[config.mk]
export PLATFORM = ihp-sg13g2
export DESIGN_NAME = ar_burst_reg
export DESIGN_NICKNAME = d
export VERILOG_FILES = /design/src/rtl/ar_burst_reg.sv
export SDC_FILE = /design/constraint.sdc
export NUM_CORES = 1
export LEC_CHECK = 0
export BUFFER_PORTS_ARGS = -buffer_cell sg13g2_buf_2
export CORE_UTILIZATION = 35
export CTS_CLUSTER_SIZE = 5
export DETAILED_ROUTE_END_ITERATION = 8
export GPL_ROUTABILITY_DRIVEN = 0
export GPL_TIMING_DRIVEN = 0
export MAX_ROUTING_LAYER = Metal4
export PLACE_DENSITY = 0.67
export RECOVER_POWER = 100
export SLEW_MARGIN = 20
export SYNTH_ARGS = -nofsm -noshare
export SYNTH_HDL_FRONTEND = slang
export SYNTH_SLANG_ARGS = --single-unit
export TNS_END_PERCENT = 10
[constraint.sdc]
create_clock -name CLK -period 1.23 [get_ports CLK]
set_clock_uncertainty 0.1 [all_clocks]
set_input_delay 0.123 -clock CLK [delete_from_list [all_inputs] [get_ports CLK]]
set_output_delay 0.123 -clock CLK [all_outputs]
set_load 0.01 [all_outputs]
[src/rtl/ar_burst_reg.sv]
// ar_burst_reg: parametrised address register for the basic-computer datapath.
// It supports load, increment/decrement by STEP, clear, and an autonomous burst
// that steps AR brLEN times with a busy/done handshake.
//
// Ports:
//   CLK      clock; all state changes on the rising edge
//   RST      synchronous active-high reset
//   arCLR    clear AR and arCOUT (also aborts a burst)
//   arLD     load AR from inAR (truncated or zero-extended to AW)
//   inAR     load data
//   arINR    AR += STEP (held if arDCR is also high)
//   arDCR    AR -= STEP (held if arINR is also high)
//   brSTART  start a burst of brLEN increments from the current AR
//   brLEN    burst step count (0 produces only a done pulse)
//   AR       address register
//   arCOUT   carry/borrow of the last step; cleared by load and clear
//   brBUSY   burst in progress
//   brDONE   one-cycle pulse when a burst completes
//
// Optional feature, macro AR_BOUND_EN:
//   It adds arLIM (inclusive upper bound) and arOOB (sticky out-of-bound flag).
//   A burst step that would pass arLIM, or would wrap, ends the burst early
//   and leaves AR unchanged.
module ar_burst_reg #(
  parameter int AW    = 12,
  parameter int IN_W  = 16,
  parameter int LEN_W = 8,
  parameter int STEP  = 1,
  parameter int SAT   = 0
) (
  input  logic             CLK,
  input  logic             RST,
  input  logic             arCLR,
  input  logic             arLD,
  input  logic [IN_W-1:0]  inAR,
  input  logic             arINR,
  input  logic             arDCR,
  input  logic             brSTART,
  input  logic [LEN_W-1:0] brLEN,
  output logic [AW-1:0]    AR,
  output logic             arCOUT,
  output logic             brBUSY,
  output logic             brDONE
`ifdef AR_BOUND_EN
  ,
  input  logic [AW-1:0]    arLIM,
  output logic             arOOB
`endif
);

  localparam logic [AW:0] STEP_X = (AW+1)'(STEP);
  localparam bit          SAT_ON = (SAT != 32'sd0);

  typedef enum logic [0:0] {IDLE = 1'b0, RUN = 1'b1} state_t;

  // Increment helper. It returns {carry, value} and applies saturation when enabled.
  function automatic logic [AW:0] inc_step(input logic [AW-1:0] a);
    logic [AW:0] sum;
    sum = {1'b0, a} + STEP_X;
    if (SAT_ON && sum[AW]) begin
      inc_step = {1'b1, {AW{1'b1}}};
    end else begin
      inc_step = sum;
    end
  endfunction

  // Decrement helper. It returns {borrow, value}. The MSB of the AW+1 bit
  // difference is the borrow, because STEP < 2**AW.
  function automatic logic [AW:0] dec_step(input logic [AW-1:0] a);
    logic [AW:0] diff;
    diff = {1'b0, a} - STEP_X;
    if (SAT_ON && diff[AW]) begin
      dec_step = {1'b1, {AW{1'b0}}};
    end else begin
      dec_step = diff;
    end
  endfunction

  state_t           state_r, state_nxt_s;
  logic [AW-1:0]    ar_r, ar_nxt_s;
  logic             cout_r, cout_nxt_s;
  logic [LEN_W-1:0] cnt_r, cnt_nxt_s;
  logic             done_r, done_nxt_s;
  logic [AW:0]      inc_res_s, dec_res_s;
  logic [AW-1:0]    ld_val_s;

  assign inc_res_s = inc_step(ar_r);
  assign dec_res_s = dec_step(ar_r);
  assign ld_val_s  = AW'(inAR);

`ifdef AR_BOUND_EN
  logic        oob_r, oob_nxt_s;
  logic [AW:0] raw_sum_s;
  logic        oob_hit_s;
  // The bound check uses the unsaturated sum, so a wrap counts as out of bound.
  assign raw_sum_s = {1'b0, ar_r} + STEP_X;
  assign oob_hit_s = raw_sum_s[AW] | (raw_sum_s[AW-1:0] > arLIM);
  assign arOOB     = oob_r;
`endif

  assign AR     = ar_r;
  assign arCOUT = cout_r;
  assign brBUSY = (state_r == RUN);
  assign brDONE = done_r;

  // Next-state logic: command priority while idle, and burst stepping while running.
  always_comb begin
    state_nxt_s = state_r;
    ar_nxt_s    = ar_r;
    cout_nxt_s  = cout_r;
    cnt_nxt_s   = cnt_r;
    done_nxt_s  = 1'b0;
`ifdef AR_BOUND_EN
    oob_nxt_s   = oob_r;
`endif
    case (state_r)
      IDLE: begin
        if (arCLR) begin
          ar_nxt_s   = {AW{1'b0}};
          cout_nxt_s = 1'b0;
`ifdef AR_BOUND_EN
          oob_nxt_s  = 1'b0;
`endif
        end else if (arLD) begin
          ar_nxt_s   = ld_val_s;
          cout_nxt_s = 1'b0;
`ifdef AR_BOUND_EN
          oob_nxt_s  = 1'b0;
`endif
        end else if (brSTART) begin
`ifdef AR_BOUND_EN
          oob_nxt_s = 1'b0;
`endif
          if (brLEN == {LEN_W{1'b0}}) begin
            done_nxt_s = 1'b1;
          end else begin
            state_nxt_s = RUN;
            cnt_nxt_s   = brLEN;
          end
        end else if (arINR ^ arDCR) begin
          if (arINR) begin
            {cout_nxt_s, ar_nxt_s} = inc_res_s;
          end else begin
            {cout_nxt_s, ar_nxt_s} = dec_res_s;
          end
        end else begin
          // No command, or arINR and arDCR together: hold the register.
          ar_nxt_s = ar_r;
        end
      end
      RUN: begin
        if (arCLR) begin
          // An abort returns to IDLE without a done pulse.
          state_nxt_s = IDLE;
          ar_nxt_s    = {AW{1'b0}};
          cout_nxt_s  = 1'b0;
          cnt_nxt_s   = {LEN_W{1'b0}};
`ifdef AR_BOUND_EN
          oob_nxt_s   = 1'b0;
        end else if (oob_hit_s) begin
          state_nxt_s = IDLE;
          cnt_nxt_s   = {LEN_W{1'b0}};
          done_nxt_s  = 1'b1;
          oob_nxt_s   = 1'b1;
`endif
        end else begin
          {cout_nxt_s, ar_nxt_s} = inc_res_s;
          cnt_nxt_s = cnt_r - LEN_W'(1'b1);
          if (cnt_r == LEN_W'(1'b1)) begin
            state_nxt_s = IDLE;
            done_nxt_s  = 1'b1;
          end else begin
            state_nxt_s = RUN;
          end
        end
      end
      default: begin
        state_nxt_s = IDLE;
        cnt_nxt_s   = {LEN_W{1'b0}};
      end
    endcase
  end

  // State and datapath registers, with synchronous reset.
  always_ff @(posedge CLK) begin
    if (RST) begin
      state_r <= IDLE;
      ar_r    <= {AW{1'b0}};
      cout_r  <= 1'b0;
      cnt_r   <= {LEN_W{1'b0}};
      done_r  <= 1'b0;
`ifdef AR_BOUND_EN
      oob_r   <= 1'b0;
`endif
    end else begin
      state_r <= state_nxt_s;
      ar_r    <= ar_nxt_s;
      cout_r  <= cout_nxt_s;
      cnt_r   <= cnt_nxt_s;
      done_r  <= done_nxt_s;
`ifdef AR_BOUND_EN
      oob_r   <= oob_nxt_s;
`endif
    end
  end

endmodule

# Word level (Yosys, flattened, before mapping)
# Index checks and enable logic that the tools add are counted.
# word_totals
register_bits	23
inputBits	31
output_inout_bits	15
word_cells	54
# classes
addsub	3
eq_ne	7
n_mux	34
bitwise_logic	2
reduce_logical	3
# op_table
operator	count
$mux W12	6
$mux W8	5
$pmux W12 S2	1
$mux W1	18
$pmux W8 S2	1
$add A12 B1 Y13 const B	1
$sub A12 B1 Y13 const B	1
$eq A8 B1 Y1 const B	1
$logic_not A8 Y1	1
$ne A2 B2 Y1 const B	4
$ne A4 B4 Y1 const B	2
$sub A8 B1 Y8 const B	1
$pmux W1 S2	3
$reduce_and A4 Y1	1
$reduce_and A2 Y1	1
$not A1 Y1	1
$xor A1 B1 Y1	1

# Logic depth before layout (Yosys ltp)
# Gate-level depths: netlist (run 1).
# logic_depth
depth_word	7
depth_mapped	7
mapped_depth_nobuf	5

# Worst setup path before layout (run 1)
# OpenSTA, ideal clock, no wires.
# synth_path
kind	register -> register
start	register ar_r[4], in the netlist AR[4]
end	register ar_r[10], in the netlist AR[10]
setup_time_ps	138
t_arrival_ps	996
required_time_ps	992
slack_ps	-4
path_stages_with_launch	8
n_path_buf	2
path_cell_list	dfrbpq_1 > buf_8 > and4_1 > buf_2 > and4_1 > a22oi_1 > nand2b_1 > a221oi_1
# synth_via
elab_chain_cells	7
elab_cells_between_ends	9
classes_between	2 x add/sub; 7 x mux
# synth_rtl
item	line	text
from (decl)	80	logic [AW-1:0] ar_r, ar_nxt_s;
from (signal assigned)	188	ar_r <= {AW{1'b0}};
from (signal assigned)	197	ar_r <= ar_nxt_s;
$sub A12 B1 Y13 or $add A12 B1 Y13 (tied branches)	71, 59	
$mux W12	141	if (arINR) begin
$mux W12	140	end else if (arINR ^ arDCR) begin
$mux W12	130	end else if (brSTART) begin
$mux W12	124	end else if (arLD) begin
$mux W12	118	if (arCLR) begin
$pmux W12 S2 (*)	116	case (state_r)
# Mark *: on every way between the ends. The rest lies on a longest branch, timed or not. The select of a mux whose other input is x is not followed.
# A chain may end at the register's enable or synchronous reset.

# Worst setup path after layout (run 1)
# layout_path
start	register ar_r[3], in the netlist AR[3]
end	register ar_r[9], in the netlist AR[9]
# The elaborated chain is that of the path after synthesis.

==> results of run 1 <==
[timing repair]
item / 4_1_cts / 5_1_grt
setup buffers: 16 / 13
gates resized for setup: 37 / 16
pin swaps: 13 / 14
endpoints found under the setup margin: 21 / 21
endpoints found under the hold margin: 1 / 0
hold buffers: 1 / 0
[logic make-up after synthesis]
family	count (synthesis)	share of synthesized area (%)
simple gates	125	31.74
other cells	1	0.1918
buf+inv	39	8.965
mux	3	1.438
flops	23	29.77
compound gates	97	25.98
xor+xnor	5	1.918
[cell type report]
class                      count  area (um2)
timing repair buffer          86       910.8
buffer                        21       324.8
clock inverter                 1       5.443
clock buffer                   7       87.09
multi-input combinational    230        2344
sequential                    23        1139
inverter                      17       92.53
fill                         656        5510
tie                           23       166.9
[layout by cell type, fill, tap and decap left out]
| cell | Yosys | layout |
|---|---|---|
| buf_1 | 6 | 38 |
| nor4_1 | 10 | 8 |
| dlygate4sd3_1 | 0 | 1 |
| nor2b_1 | 11 | 10 |
| and2_2 | 0 | 1 |
| a21oi_2 | 0 | 1 |
| a21o_1 | 8 | 8 |
| tiehi | 1 | 23 |
| and4_1 | 4 | 4 |
| o21ai_1 | 42 | 42 |
| nand2_1 | 20 | 20 |
| a21oi_1 | 28 | 27 |
| nor2b_2 | 0 | 1 |
| buf_8 | 1 | 11 |
| dfrbpq_1 | 23 | 16 |
| buf_2 | 7 | 46 |
| nand2b_1 | 5 | 5 |
| and3_2 | 1 | 1 |
| and2_1 | 7 | 6 |
| buf_16 | 0 | 3 |
| nor3_1 | 14 | 14 |
| nand3b_1 | 3 | 3 |
| a221oi_1 | 11 | 11 |
| nor3_2 | 2 | 2 |
| nand3_1 | 12 | 12 |
| xor2_1 | 2 | 2 |
| xnor2_1 | 3 | 3 |
| nor2_1 | 19 | 19 |
| mux2_1 | 3 | 3 |
| nand4_1 | 4 | 4 |
| nor4_2 | 3 | 5 |
| or4_1 | 3 | 3 |
| and3_1 | 2 | 2 |
| a22oi_1 | 8 | 8 |
| buf_4 | 8 | 15 |
| dfrbpq_2 | 0 | 7 |
| or2_1 | 5 | 5 |
| inv_1 | 17 | 18 |
[layer usage]
metal	track usage, %	up-vias	routed length [um]
Metal2	17.99	1159	5211
Metal5	-	-	0
Metal4	0.1206	0	602
Metal3	10.84	104	4405
Metal1	-	1291	-
[tightest hold or removal path, stage by stage]
cell	delay, ns
buf_2	0.08
nand3_1	0.04
a21oi_1	0.06
[path summary, 6_finish.rpt]
| path | to | slack [ns] | startpoint | cells after the start |
|---|---|---|---|---|
| worst max register to register | AR[9] | -0.12 | AR[3] | 8 |
| worst max-delay path | AR[9] | -0.12 | AR[3] | 8 |
| worst min-delay path | brBUSY | 0.06 | brSTART | 3 |
| worst min register to register | AR[6] | 0.22 | AR[6] | 1 |
[power by group]
group / internal (uW) / switching (uW) / total [uW]
combinational: 266 / 294 / 560
clock: 171 / 187 / 359
sequential: 1070 / 32.0 / 1100
total: 1500 / 513 / 2020
[state kept, by name, indices dropped and copies added (netlist names)]
register,count
AR,12
arCOUT,1
brBUSY,1
brDONE,1
cnt_r,8
[per-stage QoR]
step | hold slack [ns] | TNS, ns | area (um2) | worst slack (ns)
6_report | 0.05513 | -0.7217 | 5071 | -0.1220
3_3_place_gp | 0.1953 | -1.669 | 4282 | -0.1637
5_1_grt | 0.05042 | -2.081 | 5071 | -0.2079
3_5_place_dp | 0.2098 | -5.908 | 4420 | -0.4453
4_1_cts | 0.04083 | -0.7001 | 4852 | -0.1157
2_1_floorplan | 0.1369 | 0 | 3946 | 0.02515
==> results.py, run 1 <==
metrics = {
    "detailed_routing": {
        "dr.first_iter.drc_count": 227,
        "detail_route.wl_per_cell_um": 25.05,
        "drc": 0,
        "dr.pass1.iters": 4,
        "dr_total_vias": 2554,
        "routed_wl_um": 10220,
        "ant_nets": 0,
        "post_drt_via_cell_ratio": 6.260,
    },
    "global_route": {
        "grt_pass1_vias": 2578,
        "grt.overflow.total": 0,
        "grt_antenna_before_repair": 0,
        "grt_max_degree": 9,
        "grt_use_total_pct": 9.769,
        "grt_pass1_wl_um": 15850,
    },
    "floorplan": {
        "die_area_um2": 19320,
        "die_w_um": 139.0,
        "core_area_um2": 10580,
        "initial_core_util_pct": 35.77,
        "io_pins": 46,
        "tapCellCount": 0,
        "fp.dieH_um": 139.0,
        "rows": 27,
    },
    "logic_synthesis": {
        "yosysMostFrequentCell": "o21ai_1",
        "synth_top_area_share_pct": 29.77,
        "synth_warnings": 1,
        "syn_avg_cell_area_um2": 12.92,
        "synthTopCellsByCount": "42 x o21ai_1, 28 x a21oi_1, 23 x dfrbpq_1",
        "synth_area_leaders": "dfrbpq_1 30%, o21ai_1 10%, a21oi_1 6.7%, a221oi_1 4.2%, nand2_1 3.8%",
        "syn-cell-area_um2": 3785,
        "synth_top_area_cell": "dfrbpq_1",
        "ys_seq_area_share_pct": 29.77,
        "synthCells": 293,
        "synthFlopType": "dfrbpq_1",
        "ys_seq_elements": 23,
        "ys_types": 32,
    },
    "timing": {
        "period_needed_ns": 1.352,
        "rsz0062_at_grt": "true",
        "fmax_mhz": 739.6,
        "finalCritPeriodShare_pct": 109.9,
        "drv_fanout": 0,
        "tightestPinTransition_ns": 0.2841,
        "finalSetupViolCount": 12,
        "maxSlewViolCount": 0,
        "maxSlewHeadroom_pct": 88.67,
        "fin_ws_ns": -0.1220,
        "finalHoldViolCount": 0,
    },
    "setup_path": {
        "path_max_fanout": 3,
        "crit_top_cell": "o21ai_1",
        "start_kind": "register",
        "worst_setup_path_end_kind": "register",
        "cp.buffers_inverters": 3,
        "cp_cell_sequence": "buf_8 -> buf_16 -> nor4_2 -> buf_2 -> a221oi_1 -> or4_1 -> o21ai_1 -> o21ai_1",
        "required_ns": 1.22,
        "cpPeakStageDelay_ns": 0.23,
        "critPathArrivalTime_ns": 1.34,
        "path_class": "reg2reg",
        "crit_family": "simple AND/OR/NAND/NOR gates",
        "slowest_stage": "or4_1",
    },
    "finish": {
        "drive_above_1_share_pct": 22.79,
        "nNetsFinal": 438,
        "instances_no_fill": 408,
        "utilization_pct": 47.93,
        "diodes": 0,
        "syn2layout_area_growth_pct": 33.99,
    },
    "run": {
        "maxCapViolCount": 0,
    },
    "power_and_ir_drop": {
        "vdd_drop_max_mv": 3.668,
        "power.leakage_uw": 0.3723,
        "cellPowerDensity_nw_per_um2": 397.8,
        "p_total_uw": 2017,
    },
    "outcome": {
        "status": "complete, but fails checks",
        "violations": "negative setup slack",
    },
    "clocking": {
        "cts_htree_levels": 2,
        "clock_latency_ns": 0.20,
        "cts_tree": "built",
        "cts_inserted_buffers": 5,
        "clkTransAtPathRegs_ns": 0.05,
        "clockBufferDepth": 2,
        "cts_root_buf": "buf_4",
        "cts.sinks": 23,
    },
    "placement": {
        "post-place-cells": 371,
        "port_buffers": 37,
        "dp_hpwl_um": 7357,
    },
    "worst_hold_path": {
        "hold_path_class": "in2reg",
    },
}
(Power assumes the default switching activity.)
==> run 2, diff against run 1 <==
--- a/config.mk
+++ b/config.mk
@@ -6,13 +6,13 @@
 export NUM_CORES = 1
 export LEC_CHECK = 0
 export BUFFER_PORTS_ARGS = -buffer_cell sg13g2_buf_2
-export CORE_UTILIZATION = 35
+export CORE_UTILIZATION = 30
 export CTS_CLUSTER_SIZE = 5
 export DETAILED_ROUTE_END_ITERATION = 8
 export GPL_ROUTABILITY_DRIVEN = 0
 export GPL_TIMING_DRIVEN = 0
 export MAX_ROUTING_LAYER = Metal4
-export PLACE_DENSITY = 0.67
+export PLACE_DENSITY = 0.61
 export RECOVER_POWER = 100
 export SLEW_MARGIN = 20
 export SYNTH_ARGS = -nofsm -noshare
==> constraint.sdc (replaced) <==
create_clock -name CLK -period 1.2 [get_ports CLK]
set_clock_uncertainty 0.1 [all_clocks]
set_input_delay 0.12 -clock CLK [delete_from_list [all_inputs] [get_ports CLK]]
set_output_delay 0.12 -clock CLK [all_outputs]
set_load 0.01 [all_outputs]
==> run 2 against run 1 <==
The run still ends with negative setup slack unresolved. Sequential share of layout area grew 0.60 points. First-iteration DRC count shrank 4.0%. Critical path depth shrank 1. Via count shrank 0.90%. Clock power grew 4%. Sequential power is essentially flat. Register-to-register slack lost 0.04 ns. Highest routed layer unchanged.
==> results.py, run 2 (synthesized netlist as in run 1, its figures left out) <==
metrics = {
    "power_and_ir_drop": {
        "swShare_pct": 25.45,
        "netSwitchingPower_uw": 517.8,
        "p_comb_share_pct": 26.4,
        "p_total_uw": 2034,
        "p_seq_share_pct": 55.4,
        "vdd_drop_max_mv": 2.775,
        "p_clk_share_pct": 18.3,
        "p_int_uw": 1516,
        "cellPowerDensity_nw_per_um2": 412.5,
        "power.leakage_uw": 0.4784,
    },
    "finish": {
        "syn2layout_area_growth_pct": 30.30,
        "instances_no_fill": 399,
        "nNetsFinal": 429,
        "diodes": 0,
        "final_cell_mix": "45 x buf_2, 42 x o21ai_1, 33 x buf_1, 27 x a21oi_1, 23 x tiehi",
        "num-fill-cells": 819,
        "utilization_pct": 40.23,
        "largest_register_ff_count": 12,
        "final_common_cell": "buf_2",
        "drive_above_1_share_pct": 22.06,
        "finalInstanceArea_um2": 4932,
    },
    "timing": {
        "maxSlewHeadroom_pct": 82.26,
        "drv_fanout": 0,
        "tightestPinTransition_ns": 0.4448,
        "finalSetupViolCount": 12,
        "maxSlewViolCount": 0,
        "fmax_mhz": 734.0,
        "period_needed_ns": 1.362,
        "holdWs_ns": 0.04213,
        "fin_ws_ns": -0.1625,
        "finalCritPeriodShare_pct": 113.5,
        "rsz0062_at_grt": "true",
        "finalHoldViolCount": 0,
    },
    "floorplan": {
        "tapCellCount": 0,
        "io_pins": 46,
        "fp.dieH_um": 147.3,
        "die_w_um": 147.3,
        "rows": 29,
        "core_area_um2": 12260,
        "die_area_um2": 21700,
        "initial_core_util_pct": 30.87,
    },
    "setup_path": {
        "path_max_fanout": 7,
        "slowest_stage": "o21ai_1",
        "crit_family": "compound AO/OA/AOI/OAI gates",
        "path_class": "reg2reg",
        "critPathArrivalTime_ns": 1.35,
        "crit_top_cell": "o21ai_1",
        "required_ns": 1.18,
        "startpoint": "brBUSY",
        "cp_cell_sequence": "buf_8 -> nor3_2 -> o21ai_1 -> or2_1 -> buf_4 -> o21ai_1 -> a21o_1",
        "start_kind": "register",
        "r2r_start": "brBUSY",
        "cpPeakStageDelay_ns": 0.28,
        "worst_setup_path_end_kind": "register",
        "cp.buffers_inverters": 2,
    },
    "detailed_routing": {
        "ant_nets": 0,
        "post_drt_via_cell_ratio": 6.343,
        "dr.first_iter.drc_count": 218,
        "drc": 0,
        "dr.pass1.iters": 4,
        "detail_route.wl_per_cell_um": 25.39,
        "dr_total_vias": 2531,
        "routed_wl_um": 10130,
    },
    "clocking": {
        "cts_inserted_buffers": 5,
        "cts_tree": "built",
        "cts_root_buf": "buf_4",
        "clkTransAtPathRegs_ns": 0.05,
        "clockBufferDepth": 2,
        "cts.sinks": 23,
        "clock_latency_ns": 0.20,
        "cts_htree_levels": 2,
    },
    "global_route": {
        "grt_pass1_wl_um": 15670,
        "grt_max_degree": 9,
        "grt_pass1_vias": 2407,
        "grt.overflow.total": 0,
        "grt_use_total_pct": 8.674,
        "grt_antenna_before_repair": 0,
    },
    "placement": {
        "place_area_um2": 4420,
        "port_buffers": 37,
        "post-place-cells": 371,
        "dp_hpwl_um": 7744,
    },
    "worst_hold_path": {
        "hold_path_class": "in2reg",
        "min_from": "brSTART",
    },
    "run": {
        "maxCapViolCount": 0,
    },
    "outcome": {
        "status": "complete, but fails checks",
        "violations": "negative setup slack",
    },
}
-- run 2: cell count changes in the layout (fill, tap and decap cells not counted) --
| cell | previous run | this run |
|---|---|---|
| buf_2 | 46 | 45 |
| buf_1 | 38 | 33 |
| dfrbpq_1 | 16 | 17 |
| buf_16 | 3 | 2 |
| dfrbpq_2 | 7 | 6 |
| buf_8 | 11 | 9 |
-- run 2: power by group through the flow --
| stage | combinational, uW | sequential, uW | clock (uW) |
|---|---|---|---|
| 6_report | 536 | 1130 | 372 |
| 5_1_grt | 584 | 1130 | 416 |
| 4_1_cts | 505 | 1130 | 385 |
| 3_5_place_dp | 453 | 1140 | 0 |
| 3_3_place_gp | 431 | 1140 | 0 |
| 2_1_floorplan | 300 | 1130 | 0 |
-- run 2: what timing repair did --
action	in CTS	in global routing
hold buffers	1	0
pin swaps	10	13
setup buffers	13	8
resized for setup	39	9
endpoints found under the hold margin	1	0
setup endpoints to repair	22	21
-- run 2: worst reg2reg max path: stages (launching register included) --
cell and delay (ns):
dfrbpq_2 0.20, buf_8 0.08, nor3_2 0.16, o21ai_1 0.28, or2_1 0.17, buf_4 0.10
o21ai_1 0.04, a21o_1 0.11
-- run 2: final cells by class --
cell class | count | area (um2) | area share, %
multi-input cells | 230 | 2344 | 47.53
clock inverters | 1 | 5.443 | 0.1104
tie cells | 23 | 166.9 | 3.385
repair buffers | 78 | 812.9 | 16.48
plain buffers | 20 | 284.9 | 5.776
flip-flops and latches | 23 | 1138 | 23.07
inverters | 17 | 92.53 | 1.876
clock buffers | 7 | 87.09 | 1.766
-- run 2: routing by layer --
metal / up-vias / track usage [%] / wire, um
Metal2: 1129 / 16.21 / 5205
Metal5: - / - / 0
Metal4: 0 / 0.1278 / 651
Metal1: 1270 / - / -
Metal3: 132 / 9.447 / 4274
-- run 2: metrics by stage --
| step | TNS, ns | setup slack, ns |
|---|---|---|
| after CTS | -1.088 | -0.1589 |
| after global routing | -2.624 | -0.2436 |
| after detailed placement | -6.656 | -0.4764 |
| final | -1.273 | -0.1625 |
| after global placement | -2.325 | -0.2216 |
| after floorplan | 0 | 0.002661 |
-- run 2: path summary, 6_finish.rpt --
check,end,slack (ns),depth (start not counted)
setup / recovery,AR[6],-0.16,7
hold / removal,brBUSY,0.04,3
setup reg to reg,AR[6],-0.16,7
hold reg to reg,arCOUT,0.22,2
